<file path="src/rtl/mc_riscv_controller.sv">
// Multi-cycle RISC-V main control FSM driving ALU op and datapath mux selects.
// Optional MC_ILLEGAL_TRAP_EN: unknown opcodes park in HALT and raise Illegal.
module mc_riscv_controller #(
  parameter logic [3:0] RESET_STATE = 4'd0
) (
  input  logic       clk,
  input  logic       rst,
  input  logic [6:0] op,
  input  logic [2:0] funct3,
  input  logic       funct7b5,
  input  logic       Zero,
  input  logic       Neg,
  output logic       PCWrite,
  output logic       AdrSrc,
  output logic       MemWrite,
  output logic       IRWrite,
  output logic       RegWrite,
  output logic [1:0] ResultSrc,
  output logic [1:0] ALUSrcA,
  output logic [1:0] ALUSrcB,
  output logic [2:0] ImmSrc,
  output logic [2:0] ALUOp
`ifdef MC_ILLEGAL_TRAP_EN
  ,
  output logic       Illegal
`endif
);

  typedef enum logic [3:0] {
    FETCH, DECODE, MEMADR, MEMREAD, MEMWB, MEMWRITE, EXECR, EXECI,
    ALUWB, BRANCH, JAL, JALR, JALR2, LUI, HALT
  } state_t;

  localparam logic [6:0] OP_LW = 7'b0000011, OP_SW = 7'b0100011, OP_R = 7'b0110011,
                         OP_I = 7'b0010011, OP_B = 7'b1100011, OP_JAL = 7'b1101111,
                         OP_JALR = 7'b1100111, OP_LUI = 7'b0110111;
  localparam logic [2:0] ALU_ADD = 3'd0, ALU_SUB = 3'd1, ALU_AND = 3'd2, ALU_OR = 3'd3,
                         ALU_SLT = 3'd4, ALU_SLTU = 3'd5, ALU_XOR = 3'd6;
  localparam logic [2:0] IMM_I = 3'd0, IMM_S = 3'd1, IMM_B = 3'd2, IMM_J = 3'd3, IMM_U = 3'd4;

  state_t state, cur;
  logic [2:0] alu_fn;
  logic       br_take;

  always_ff @(posedge clk) begin
    if (rst) state <= state_t'(RESET_STATE);
    else begin
      case (state)
        FETCH:  state <= DECODE;
        DECODE: begin
          case (op)
            OP_LW, OP_SW: state <= MEMADR;
            OP_R:         state <= EXECR;
            OP_I:         state <= EXECI;
            OP_B:         state <= BRANCH;
            OP_JAL:       state <= JAL;
            OP_JALR:      state <= JALR;
            OP_LUI:       state <= LUI;
`ifdef MC_ILLEGAL_TRAP_EN
            default:      state <= HALT;
`else
            default:      state <= FETCH;
`endif
          endcase
        end
        MEMADR:  state <= (op == OP_LW) ? MEMREAD : MEMWRITE;
        MEMREAD: state <= MEMWB;
        EXECR, EXECI, JAL, JALR2: state <= ALUWB;
        JALR:    state <= JALR2;
        HALT:    state <= HALT;
        default: state <= FETCH;
      endcase
    end
  end

  // funct3 decode; only register-register ops honour funct7b5 for sub
  always_comb begin
    alu_fn = ALU_ADD;
    case (funct3)
      3'b000:  alu_fn = (state == EXECR && funct7b5) ? ALU_SUB : ALU_ADD;
      3'b010:  alu_fn = ALU_SLT;
      3'b011:  alu_fn = ALU_SLTU;
      3'b100:  alu_fn = ALU_XOR;
      3'b110:  alu_fn = ALU_OR;
      3'b111:  alu_fn = ALU_AND;
      default: alu_fn = ALU_ADD;
    endcase
  end

  always_comb begin
    br_take = 1'b0;
    case (funct3)
      3'b000:  br_take = Zero;
      3'b001:  br_take = ~Zero;
      3'b100:  br_take = Neg;
      3'b101:  br_take = ~Neg;
      default: br_take = 1'b0;
    endcase
  end

  // During reset the outputs show FETCH with all write enables suppressed
  assign cur = rst ? FETCH : state;

  always_comb begin
    PCWrite = 1'b0; AdrSrc = 1'b0; MemWrite = 1'b0; IRWrite = 1'b0; RegWrite = 1'b0;
    ResultSrc = 2'b00; ALUSrcA = 2'b00; ALUSrcB = 2'b00; ImmSrc = IMM_I; ALUOp = ALU_ADD;
    case (cur)
      FETCH:    begin IRWrite = 1'b1; ALUSrcB = 2'b10; ResultSrc = 2'b10; PCWrite = 1'b1; end
      DECODE:   begin ALUSrcA = 2'b01; ALUSrcB = 2'b01; ImmSrc = (op == OP_JAL) ? IMM_J : IMM_B; end
      MEMADR:   begin ALUSrcA = 2'b10; ALUSrcB = 2'b01; ImmSrc = (op == OP_LW) ? IMM_I : IMM_S; end
      MEMREAD:  AdrSrc = 1'b1;
      MEMWB:    begin ResultSrc = 2'b01; RegWrite = 1'b1; end
      MEMWRITE: begin AdrSrc = 1'b1; MemWrite = 1'b1; end
      EXECR:    begin ALUSrcA = 2'b10; ALUOp = alu_fn; end
      EXECI:    begin ALUSrcA = 2'b10; ALUSrcB = 2'b01; ImmSrc = IMM_I; ALUOp = alu_fn; end
      ALUWB:    RegWrite = 1'b1;
      BRANCH:   begin ALUSrcA = 2'b10; ALUOp = ALU_SUB; PCWrite = br_take; end
      JAL, JALR2: begin PCWrite = 1'b1; ALUSrcA = 2'b01; ALUSrcB = 2'b10; end
      JALR:     begin ALUSrcA = 2'b10; ALUSrcB = 2'b01; ImmSrc = IMM_I; end
      LUI:      begin ImmSrc = IMM_U; ResultSrc = 2'b11; RegWrite = 1'b1; end
      default:  ;
    endcase
    if (rst) begin
      PCWrite = 1'b0; IRWrite = 1'b0; MemWrite = 1'b0; RegWrite = 1'b0;
    end
  end

`ifdef MC_ILLEGAL_TRAP_EN
  assign Illegal = (cur == HALT);
`endif

endmodule

</file>
<file path="config.mk">
export PLATFORM = ihp-sg13g2
export DESIGN_NAME = mc_riscv_controller
export DESIGN_NICKNAME = d
export VERILOG_FILES = /design/src/rtl/mc_riscv_controller.sv
export SDC_FILE = /design/constraint.sdc
export NUM_CORES = 1
export LEC_CHECK = 0
export BUFFER_PORTS_ARGS = -buffer_cell sg13g2_buf_4
export CORE_AREA = 20 20 83 86
export DETAILED_ROUTE_END_ITERATION = 8
export DIE_AREA = 0 0 103 106
export MAX_ROUTING_LAYER = Metal4
export PLACE_DENSITY = 0.62
export SKIP_CTS_REPAIR_TIMING = 1
export SLEW_MARGIN = 20
export SYNTH_ARGS = -nofsm -noshare
export SYNTH_HDL_FRONTEND = slang
export SYNTH_SLANG_ARGS = --single-unit
</file>
<file path="constraint.sdc">
create_clock -name clk -period 2.8 [get_ports clk]
set_clock_uncertainty 0.2 [all_clocks]
set_input_delay 0.14 -clock clk [delete_from_list [all_inputs] [get_ports clk]]
set_output_delay 0.14 -clock clk [all_outputs]
set_load 0.01 [all_outputs]
</file>
# ---- Word level (Yosys, flattened, before mapping)
# Cells that the tools add are included.
# W data, S select, Z words.
dict set report op_classes {
  eq_ne 37
  mux 23
  n_bitwise 2
  n_reduce_logical 13
}
# op n
set op_table {}
lappend op_table {{$pmux W4 S7} 2}
lappend op_table {{$eq A4 B4 Y1 const B} 10}
lappend op_table {{$eq A4 B3 Y1 const B} 6}
lappend op_table {{$eq A7 B6 Y1 const B} 3}
lappend op_table {{$eq A7 B7 Y1 const B} 3}
lappend op_table {{$pmux W3 S6} 1}
lappend op_table {{$eq A4 B2 Y1 const B} 4}
lappend op_table {{$eq A3 B3 Y1 const B} 4}
lappend op_table {{$mux W1} 11}
lappend op_table {{$pmux W3 S3} 1}
lappend op_table {{$reduce_or A3 Y1} 3}
lappend op_table {{$eq A4 B1 Y1 const B} 2}
lappend op_table {{$logic_not A4 Y1} 2}
lappend op_table {{$pmux W2 S2} 2}
lappend op_table {{$reduce_or A4 Y1} 2}
lappend op_table {{$eq A7 B2 Y1 const B} 1}
lappend op_table {{$eq A7 B5 Y1 const B} 1}
lappend op_table {{$eq A3 B2 Y1 const B} 2}
lappend op_table {{$pmux W2 S3} 1}
lappend op_table {{$pmux W3 S2} 1}
lappend op_table {{$reduce_or A2 Y1} 3}
lappend op_table {{$reduce_or A5 Y1} 1}
lappend op_table {{$mux W4} 1}
lappend op_table {{$pmux W1 S4} 1}
lappend op_table {{6 further kinds} 7}
dict set report totals {
  register_bits 4
  in_bits 15
  output_inout_bits 17
  wordCells 76
}

# ---- Logic depth before layout (Yosys ltp)
# Gate-level depths: netlist of run 1.
dict set report depth {
  ltp_word 5
  mapped_depth 6
  depth_no_buf 4
}

# ---- Worst setup path after synthesis of run 1
# Ideal clock, no wire load.
dict set report synth_path {
  path_kind {register -> output}
  startpoint {register state[3]}
  endpoint {output ImmSrc[0]}
  t_arrival_ps 795
  required_time_ps 2460
  setup_slack_ps 1665
  path_stages_with_launch 6
  path_buffers 1
  cell_sequence {dfrbpq_1 > buf_8 > nand2b_2 > nor4_1 > nand3_1 > o21ai_1}
}
dict set report synth_between {
  elab_chain_len 3
  word_cells_on_any_way 5
  cone_classes {eq/ne (3); mux (2)}
}
# item line_no
set synth_rtl {}
lappend synth_rtl {{start: declaration} 41} ;# state_t state, cur;
lappend synth_rtl {{start signal: assignment} 46} ;# if (rst) state <= state_t'(RESET_STATE);
lappend synth_rtl {{start signal: assignment} 66} ;# MEMADR: state <= (op == OP_LW) ? MEMREAD : MEMWRITE;
lappend synth_rtl {{$mux W4 *} 102} ;# assign cur = rst ? FETCH : state;
lappend synth_rtl {{$eq A4 B4 Y1, or another cell as far along} 107} ;# case (cur)
lappend synth_rtl {{$pmux W3 S3 *} 107}
lappend synth_rtl {{end: declaration} 21} ;# output logic [2:0] ImmSrc,
# Every way passes the cells marked *; elsewhere a longest branch is shown, timed or not.

# ---- Worst setup path in the final report of run 1
dict set report layout_path {
  startpoint {register state[3]}
  endpoint {output PCWrite}
}
dict set report layout_between {
  elab_chain_len 5
  word_cells_on_any_way 8
  cone_classes {eq/ne (3); mux (3); reduce/logical (2)}
}
# item line_no
set layout_rtl {}
lappend layout_rtl {{$mux W4 *} 102}
lappend layout_rtl {{$eq A4 B4 Y1 or $logic_not A4 Y1 (tied branches)} 107}
lappend layout_rtl {{$reduce_or A3 Y1 (no line)} n/a}
lappend layout_rtl {{$pmux W1 S2 *} 107}
lappend layout_rtl {{$mux W1 *} 123} ;# if (rst) begin
lappend layout_rtl {{end: declaration} 13} ;# output logic PCWrite,
# Marks and branches as above.

==> reports/results.ini, run 1 <==
[pwr]
power.leakage_nw=135.6
power_density_nw_per_um2=100.3
peakVddDrop_mv=0.6250

[place]
portBuffers=31
place.gp.congestion=0.6297
place_area_um2=1718
dpl.hpwl_mm=2.754

[die]
start_util_pct=33.94
ioPinCount=32
nWellTaps=0
rows=16
die_height_um=106
dieWidth_um=103
fp.coreArea_um2=3774
dieArea_um2=10920

[route]
dr.pass1.iters=4
wirelength_mm=3.237
post_drt_wl_per_cell_um=21.44
vias_per_cell=5.722
drt_iter0_drc=59
post-route-drc-count=0
num_vias=864
ant_nets=0

[sta]
rsz0062_at_grt=false
tightest_slew_ns=0.2662
fin_hold_ws_ns=-0.002374
fin_crit_ns=1.551
period_share_pct=55.40
maxSlewViolCount=0
max_freq_mhz=644.7
slew_headroom_pct=89.38
fanout_violations=0
fin_setup_tns_ns=0
hold_viol=1
setup_viol=0

[worst_hold_path]
hold_path_class=primary input to register

[synthesis]
yosys-top-cells-area=dfrbpq_1, a21oi_1, nor3_1
synthesis.area_um2=1281
synth_cell_types=31
yosysWarningCount=1
syn_area_per_cell_um2=11.44
yosysTopAreaCell=dfrbpq_1
synthFlopType=dfrbpq_1
synth-seq-cells=4
ys_seq_area_share_pct=15.30
syn_inst=112
synth_top_area_share_pct=15.30

[clock_tree]
cts_buffers=3
clockBufferDepth=2
clock_latency_ns=0.14
clk_pin_slew_ns=0.03
h-tree-depth=1
clock_sinks=4
cts-root-buf=buf_2
cts_tree=done

[global_routing]
antenna_found_initial=0
grt_max_degree=9
grt_overflow=0
grt_pass1_vias=852
grt_pass1_wl_mm=5.133
grt_use_total_pct=5.901

[cells_and_area]
largest_reg_flops=4
stdcell_area_um2=1745
nFillCells=240
multi_input_area_um2=939.9
regMostFlops=state
fin_nets=168
diodes=0
drive_above_1_share_pct=24.50
reg.largest.list=state (4)
seq_area_um2=196.0
areaGrowthSynthToFinish_pct=36.26

[outcome]
violations=hold timing
status=complete, but fails checks

[critical_path]
crit_fanout=8
critPathSlowestCell=dfrbpq_1
worstPathArrival_ns=1.21
path_cells=buf_1 -> buf_1 -> nand2_1 -> nand2b_1 -> or3_1 -> a21oi_1 -> buf_4
crit_required_ns=2.46
crit_type=register to primary output
endpoint_kind=primary output
slowest_delay_ns=0.22
cp-start-kind=register
path_common_cell=buf_1

[run]
maxCapViolCount=0

report_power, final:
part           internal [mW]  switching [mW]
registers             0.0790        0.000869
clock network         0.0209          0.0153
logic                 0.0313          0.0276
area by class of cell:
cell class / instances / share of cell area [%]
repair buffers: 40 / 29.52
multi-input cells: 93 / 53.85
clock buffers: 3 / 1.559
flip-flops and latches: 4 / 11.23
inverters: 7 / 2.183
tie cells: 4 / 1.663
kinds of logic after synthesis:
family | synth area share, %
other | 0.5666
AND/OR/NAND/NOR | 50.29
flip-flops | 15.30
XOR/XNOR | 4.533
AO/OA/AOI/OAI | 17.13
buffers and inverters | 10.77
multiplexers | 1.417
per-stage QoR:
| step | setup WS, ns | power (mW) | utilization, % | instances |
|---|---|---|---|---|
| after floorplan | 1.665 | 0.1101 | - | 115 |
| after global placement | 1.440 | 0.1394 | 45.53 | 148 |
| after detailed placement | 1.424 | 0.1395 | 45.53 | 148 |
| after CTS | 1.262 | 0.1758 | 46.25 | 151 |
| after global routing | 1.105 | 0.1859 | 46.25 | 151 |
| final | 1.249 | 0.1751 | 46.25 | 151 |
metal layers:
layer | global-route usage [%] | vias up | routed length, um | part of all wire, %
Metal2 | 11.31 | 384 | 1834 | 57
Metal4 | 0 | 0 | 41 | 1.3
Metal5 | - | - | 0 | 0
Metal1 | - | 468 | - | -
Metal3 | 6.254 | 12 | 1362 | 42
synthesized netlist by cell type, types with 3 or more instances:
cell type / instances
nand2_1: 5
or3_1: 5
nand3b_1: 4
nor2b_1: 6
or2_1: 3
nor4_1: 4
xnor2_1: 3
a22oi_1: 3
a21oi_1: 12
inv_1: 7
nand2b_1: 8
dfrbpq_1: 4
and2_1: 4
nor3_1: 10
o21ai_1: 7
nor2_1: 8
cells in the final DEF (no fill, tap or decap), types with 4 or more instances in the layout:
cell type,count
a21oi_1,12
and2_1,4
buf_1,9
buf_4,31
dfrbpq_1,4
inv_1,7
nand2_1,5
nand2b_1,8
nand3b_1,4
nor2_1,8
nor2b_1,6
nor3_1,10
nor4_1,4
o21ai_1,7
or3_1,5
tiehi,4
path summary, 6_finish.rpt:
| path | startpoint | endpoint | slack (ns) | cells past startpoint |
|---|---|---|---|---|
| max | state[3] | PCWrite | 1.25 | 7 |
| min reg2reg | state[2] | state[1] | 0.25 | 4 |
| min | op[1] | state[3] | -0.002 | 3 |
| max reg2reg | state[2] | state[1] | 1.52 | 6 |
critical path, delay by kind of cell (launching register included):
| family | cells | cell delay, ns |
|---|---|---|
| AOI/OAI and AO/OA | 1 | 0.08 |
| DFF | 1 | 0.22 |
| and+or+nand+nor | 3 | 0.35 |
| buffers and inverters | 3 | 0.43 |
Note: power is estimated with default switching activity, not from simulation.
==> run 2: changes to the inputs <==
--- a/config.mk
+++ b/config.mk
@@ -10,7 +10,7 @@
 export DETAILED_ROUTE_END_ITERATION = 8
 export DIE_AREA = 0 0 103 106
 export MAX_ROUTING_LAYER = Metal4
-export PLACE_DENSITY = 0.62
+export PLACE_DENSITY = 0.64
 export SKIP_CTS_REPAIR_TIMING = 1
 export SLEW_MARGIN = 20
 export SYNTH_ARGS = -nofsm -noshare
==> constraint.sdc (replaced) <==
create_clock -name clk -period 1.3 [get_ports clk]
set_clock_uncertainty 0.2 [all_clocks]
set_input_delay 0.065 -clock clk [delete_from_list [all_inputs] [get_ports clk]]
set_output_delay 0.065 -clock clk [all_outputs]
set_load 0.01 [all_outputs]
==> run 2 against run 1 <==
The flow now finishes without violations. Total power up 130%. Final area up 12%. Combinational power up 150%. First-iteration DRC count down 29%. Sequential share of layout area down 0.82 points. Setup slack worse by 1.2 ns. Worst hold slack better by 0.029 ns. Critical path type unchanged.
==> reports/results.ini, run 2 (synthesis gave the netlist of run 1 again) <==
[sta]
slew_headroom_pct=91.52  ; +2.1 points
maxSlewViolCount=0  ; unchanged
fanout_violations=0  ; unchanged
tightest_slew_ns=0.2126  ; -0.05357 ns
setup_viol=0  ; unchanged
period_share_pct=97.86
fin_crit_ns=1.272
max_freq_mhz=786.1
hold_viol=0  ; -1
rsz0062_at_grt=true

[die]
rows=16  ; unchanged
dieArea_um2=10920  ; unchanged
nWellTaps=0  ; unchanged
fp.coreArea_um2=3774  ; unchanged
dieWidth_um=103  ; unchanged
start_util_pct=33.94  ; unchanged
die_height_um=106  ; unchanged
ioPinCount=32  ; unchanged

[worst_hold_path]
hold_path_class=primary input to register

[cells_and_area]
areaGrowthSynthToFinish_pct=52.41
fin_cells=161  ; +6.6%
most-common-layout-cells=buf_4, a21oi_1, buf_1
multi_input_area_um2=988.8  ; +5.2%
nFillCells=241  ; +0.42%
diodes=0  ; unchanged
drive_above_1_share_pct=33.54  ; +9.0 points
reg.largest.list=state (4)
fin_nets=178  ; +6.0%
largest_reg_flops=4  ; unchanged
layout_commonest_cell=buf_4
seq_area_um2=203.2  ; +3.7%
regMostFlops=state

[critical_path]
cp-start-kind=register
worstPathArrival_ns=1.01  ; -0.20 ns
crit_fanout=8  ; unchanged
crit_type=register to primary output
endpoint_kind=primary output
crit_required_ns=1.03  ; -1.43 ns

[route]
drt_iter0_drc=42  ; -29%
dr.pass1.iters=4  ; unchanged
post_drt_wl_per_cell_um=22.94  ; +7.0%
wirelength_mm=3.694  ; +14%
ant_nets=0  ; unchanged
post-route-drc-count=0  ; unchanged
num_vias=936  ; +8.3%
vias_per_cell=5.814  ; +1.6%

[place]
place_inst=151  ; +2.0%
place.gp.congestion=0.6275  ; -0.35%
dpl.hpwl_mm=3.080  ; +12%
portBuffers=31  ; unchanged

[global_routing]
grt_max_degree=9  ; unchanged
grt_use_total_pct=6.483  ; +0.58 points
grt_pass1_vias=879  ; +3.2%
grt_pass1_wl_mm=5.515  ; +7.4%
antenna_found_initial=0  ; unchanged
grt_overflow=0  ; unchanged

[pwr]
peakVddDrop_mv=3.600  ; +480%
total_power_mw=0.4028  ; +130%
power.leakage_nw=124.4  ; -8.3%
power_density_nw_per_um2=206.3  ; +110%

[run]
maxCapViolCount=0  ; unchanged

[clock_tree]
clk_pin_slew_ns=0.03  ; about the same
cts_tree=done
clockBufferDepth=2  ; unchanged
clock_sinks=4  ; unchanged
h-tree-depth=1  ; unchanged
cts_buffers=3  ; unchanged
clock_latency_ns=0.15  ; about the same
cts-root-buf=buf_2

[outcome]
status=complete, no violations

[run 2: changes by cell type in the layout (fill, tap and decap cells not counted), moves of 2 or more]
| cell | before | now |
|---|---|---|
| nand2_2 | 0 | 2 |
| dfrbpq_1 | 4 | 0 |
| nand2_1 | 5 | 3 |
| nor2b_2 | 0 | 2 |
| nor2b_1 | 6 | 4 |
| dlygate4sd3_1 | 0 | 4 |
| buf_8 | 0 | 2 |
| nor3_1 | 10 | 8 |
| buf_1 | 9 | 11 |
| nor3_2 | 1 | 3 |
| dfrbpq_2 | 0 | 4 |
[run 2: per-layer routing]
layer   track usage [%]  vias to the layer above  wire [um]
Metal5                -                        -          0
Metal4                0                        0         78
Metal3            6.353                       19       1510
Metal2            13.15                      424       2104
Metal1                -                      493          -
[run 2: stage by stage]
step                      hold WS (ns)  setup TNS, ns  instance area (um2)  utilization (%)  setup slack, ns
final                          0.02671              0                 1952            51.73          0.02787
after global routing           0.03749       -0.06916                 1952            51.73         -0.02670
after CTS                     -0.09958        -0.1100                 1787            47.36         -0.04877
after detailed placement       0.06062              0                 1760            46.63           0.1272
after global placement         0.05766              0                 1760            46.63           0.1367
after floorplan               -0.02284              0                 1303                -           0.2395
[run 2: path summary, 6_finish.rpt]
path                                from  endpoint  slack, ns  cells past startpoint
worst min-delay path               op[6]  state[2]       0.03                      4
worst min register to register  state[2]  state[0]       0.24                      2
worst max-delay path            state[2]   PCWrite       0.03                      6
worst max register to register  state[3]  state[2]       0.17                      5
[run 2: area by class of cell]
class | count | share of cell area (%)
clock buffer | 3 | 1.394
sequential | 4 | 10.41
multi-input combinational | 93 | 50.65
timing repair buffer | 50 | 34.11
inverter | 7 | 1.952
tie | 4 | 1.487
[run 2: power by group]
group,internal [mW],switching [mW]
clock,0.0451,0.0369
sequential,0.171,0.00363
combinational,0.0820,0.0636
[run 2: worst max-delay path, stage by stage, from the launching register on]
cell and delay, ns:
dfrbpq_2 0.23, buf_8 0.10, nand2b_2 0.14, nor2_1 0.14, nor3_2 0.07, a21oi_1 0.08
buf_4 0.11
==> run 3: changes to the inputs <==
==> constraint.sdc (replaced) <==
create_clock -name clk -period 1.1 [get_ports clk]
set_clock_uncertainty 0.2 [all_clocks]
set_input_delay 0.055 -clock clk [delete_from_list [all_inputs] [get_ports clk]]
set_output_delay 0.055 -clock clk [all_outputs]
set_load 0.01 [all_outputs]
==> run 3 against run 2 <==
Routed wire length increased by 4.0%. Sequential share of layout area decreased by 1.1 points. Final area increased by 11%. Largest cell class unchanged. Largest power group unchanged. Die area unchanged. First-iteration DRC count increased by 2.4%. Sequential power increased by 18%. The run now ends with hold timing, setup timing unresolved. Non-clock buffer count increased by 16. Final cell count increased by 9.9%. Setup slack got worse by 0.15 ns. Critical endpoint is now state[3]. Sequential cell count unchanged. Combinational power increased by 28%.
==> reports/results.ini, run 3 (synthesis gave the netlist of run 1 again) <==
[outcome]
status=complete, but fails checks
violations=hold timing, setup timing

[clock_tree]
clock_latency_ns=0.13  ; -0.02 ns
clockBufferDepth=2  ; unchanged
h-tree-depth=1  ; unchanged
cts_tree=done
clock_sinks=4  ; unchanged
cts_buffers=3  ; unchanged
clk_pin_slew_ns=0.03  ; about the same
cts-root-buf=buf_2

[critical_path]
r2r_slack_ns=-0.12  ; -0.29 ns
worstReg2RegEnd=state[3]
r2r-start=state[3]
crit_type=register to register
cp_top_family=flip-flops
r2r_cells=6  ; +1
crit_required_ns=0.89  ; -0.14 ns
critPathSlowestCell=dfrbpq_2
slowest_delay_ns=0.23  ; about the same
crit_fanout=6  ; -2
worst-path-buf-inv=2  ; unchanged
path_cells=buf_2 -> xnor2_1 -> buf_1 -> o21ai_1 -> or2_1 -> a221oi_1
cp-start-kind=register
endpoint_kind=register
worstPathArrival_ns=1.01  ; about the same

[cells_and_area]
fin_nets=194  ; +9.0%
layout_commonest_cell=buf_4
drive_above_1_share_pct=36.72  ; +3.2 points
most-common-layout-cells=buf_4, buf_1, a21oi_1
diodes=0  ; unchanged
regMostFlops=state
nFillCells=213  ; -12%
largest_reg_flops=4  ; unchanged
areaGrowthSynthToFinish_pct=69.83
reg.largest.list=state (4)
stdcell_area_um2=2175  ; +11%

[sta]
rsz0062_at_grt=true
maxSlewViolCount=0  ; unchanged
fin_hold_ws_ns=-0.008390  ; -0.03510 ns
setup_viol=18  ; +18
fin_crit_ns=1.222
fanout_violations=0  ; unchanged
max_freq_mhz=818.5
setup_ws_ns=-0.1217  ; -0.1496 ns
hold_viol=1  ; +1
period_share_pct=111.1
tightest_slew_ns=0.1868  ; -0.02581 ns
slew_headroom_pct=92.55  ; +1.0 points

[die]
fp.coreArea_um2=3774  ; unchanged
die_height_um=106  ; unchanged
start_util_pct=33.94  ; unchanged
dieWidth_um=103  ; unchanged
dieArea_um2=10920  ; unchanged
nWellTaps=0  ; unchanged
ioPinCount=32  ; unchanged
rows=16  ; unchanged

[pwr]
power.leakage_nw=117.6  ; -5.5%
total_power_mw=0.4795  ; +19%
power_density_nw_per_um2=220.4  ; +6.9%
peakVddDrop_mv=2.422  ; -33%

[global_routing]
grt_pass1_vias=937  ; +6.6%
antenna_found_initial=0  ; unchanged
grt_max_degree=9  ; unchanged
grt_use_total_pct=6.253  ; -0.23 points
grt_overflow=0  ; unchanged
grt_pass1_wl_mm=5.608  ; +1.7%

[worst_hold_path]
hp-start=op[3]
hold_path_class=primary input to register
whs_endpoint=state[3]
hold_path_depth=3  ; -1

[route]
ant_nets=0  ; unchanged
wirelength_mm=3.841  ; +4.0%
post_drt_wl_per_cell_um=21.70  ; -5.4%
num_vias=967  ; +3.3%
vias_per_cell=5.463  ; -6.0%
drt_iter0_drc=43  ; +2.4%
post-route-drc-count=0  ; unchanged
dr.pass1.iters=5  ; +1

[run]
maxCapViolCount=0  ; unchanged

[place]
place_area_um2=1887  ; +7.2%
dpl.hpwl_mm=3.054  ; -0.86%
place.gp.congestion=0.6328  ; +0.84%
portBuffers=31  ; unchanged

-- run 3: worst max-delay path by stage --
| stage | from | to | slack [ns] | depth (start not counted) |
|---|---|---|---|---|
| after floorplan | state[3] | ImmSrc[0] | 0.05 | 5 |
| after global placement | state[1] | ALUOp[1] | -0.02 | 5 |
| after detailed placement | state[1] | ALUOp[0] | -0.08 | 6 |
| after CTS | state[1] | ALUOp[0] | -0.23 | 6 |
| after global routing | state[3] | PCWrite | -0.18 | 6 |
| final | state[3] | state[3] | -0.12 | 6 |
-- run 3: worst min-delay path, cell delays in order --
cell	delay, ns
buf_4	0.08
or2_1	0.08
a221oi_1	0.07
-- run 3: cell type report --
cell class                      count  area, um2  area share (%)
Multi-Input combinational cell     93       1005           46.21
Timing Repair Buffer               66      872.7           40.12
Sequential cell                     4      203.2           9.341
Inverter                            7      38.10           1.751
Tie cell                            4      29.03           1.334
Clock buffer                        3      27.22           1.251
-- run 3: stage by stage --
stage	TNS, ns	util, %	setup slack [ns]	cells	hold WS [ns]
floorplan	0	-	0.04954	115	-0.04284
global placement	-0.03804	50.00	-0.02285	165	0.04777
detailed placement	-0.1999	50.00	-0.07763	165	0.05826
CTS	-2.206	50.72	-0.2328	168	-0.08743
global route	-2.368	57.64	-0.1843	177	0.006989
finish	-1.258	57.64	-0.1217	177	-0.008390
-- run 3: where the power goes --
group          total [mW]  internal, mW  switching [mW]
clock              0.0870        0.0531          0.0339
combinational       0.187         0.106          0.0802
sequential          0.206         0.203         0.00306
total               0.480         0.362           0.117
-- run 3: layer usage --
layer   global-route usage, %  wire, um  vias to the layer above
Metal3                  6.781      1628                       13
Metal5                      -         0                        -
Metal1                      -         -                      521
Metal2                  11.77      2124                      433
Metal4                      0        88                        0
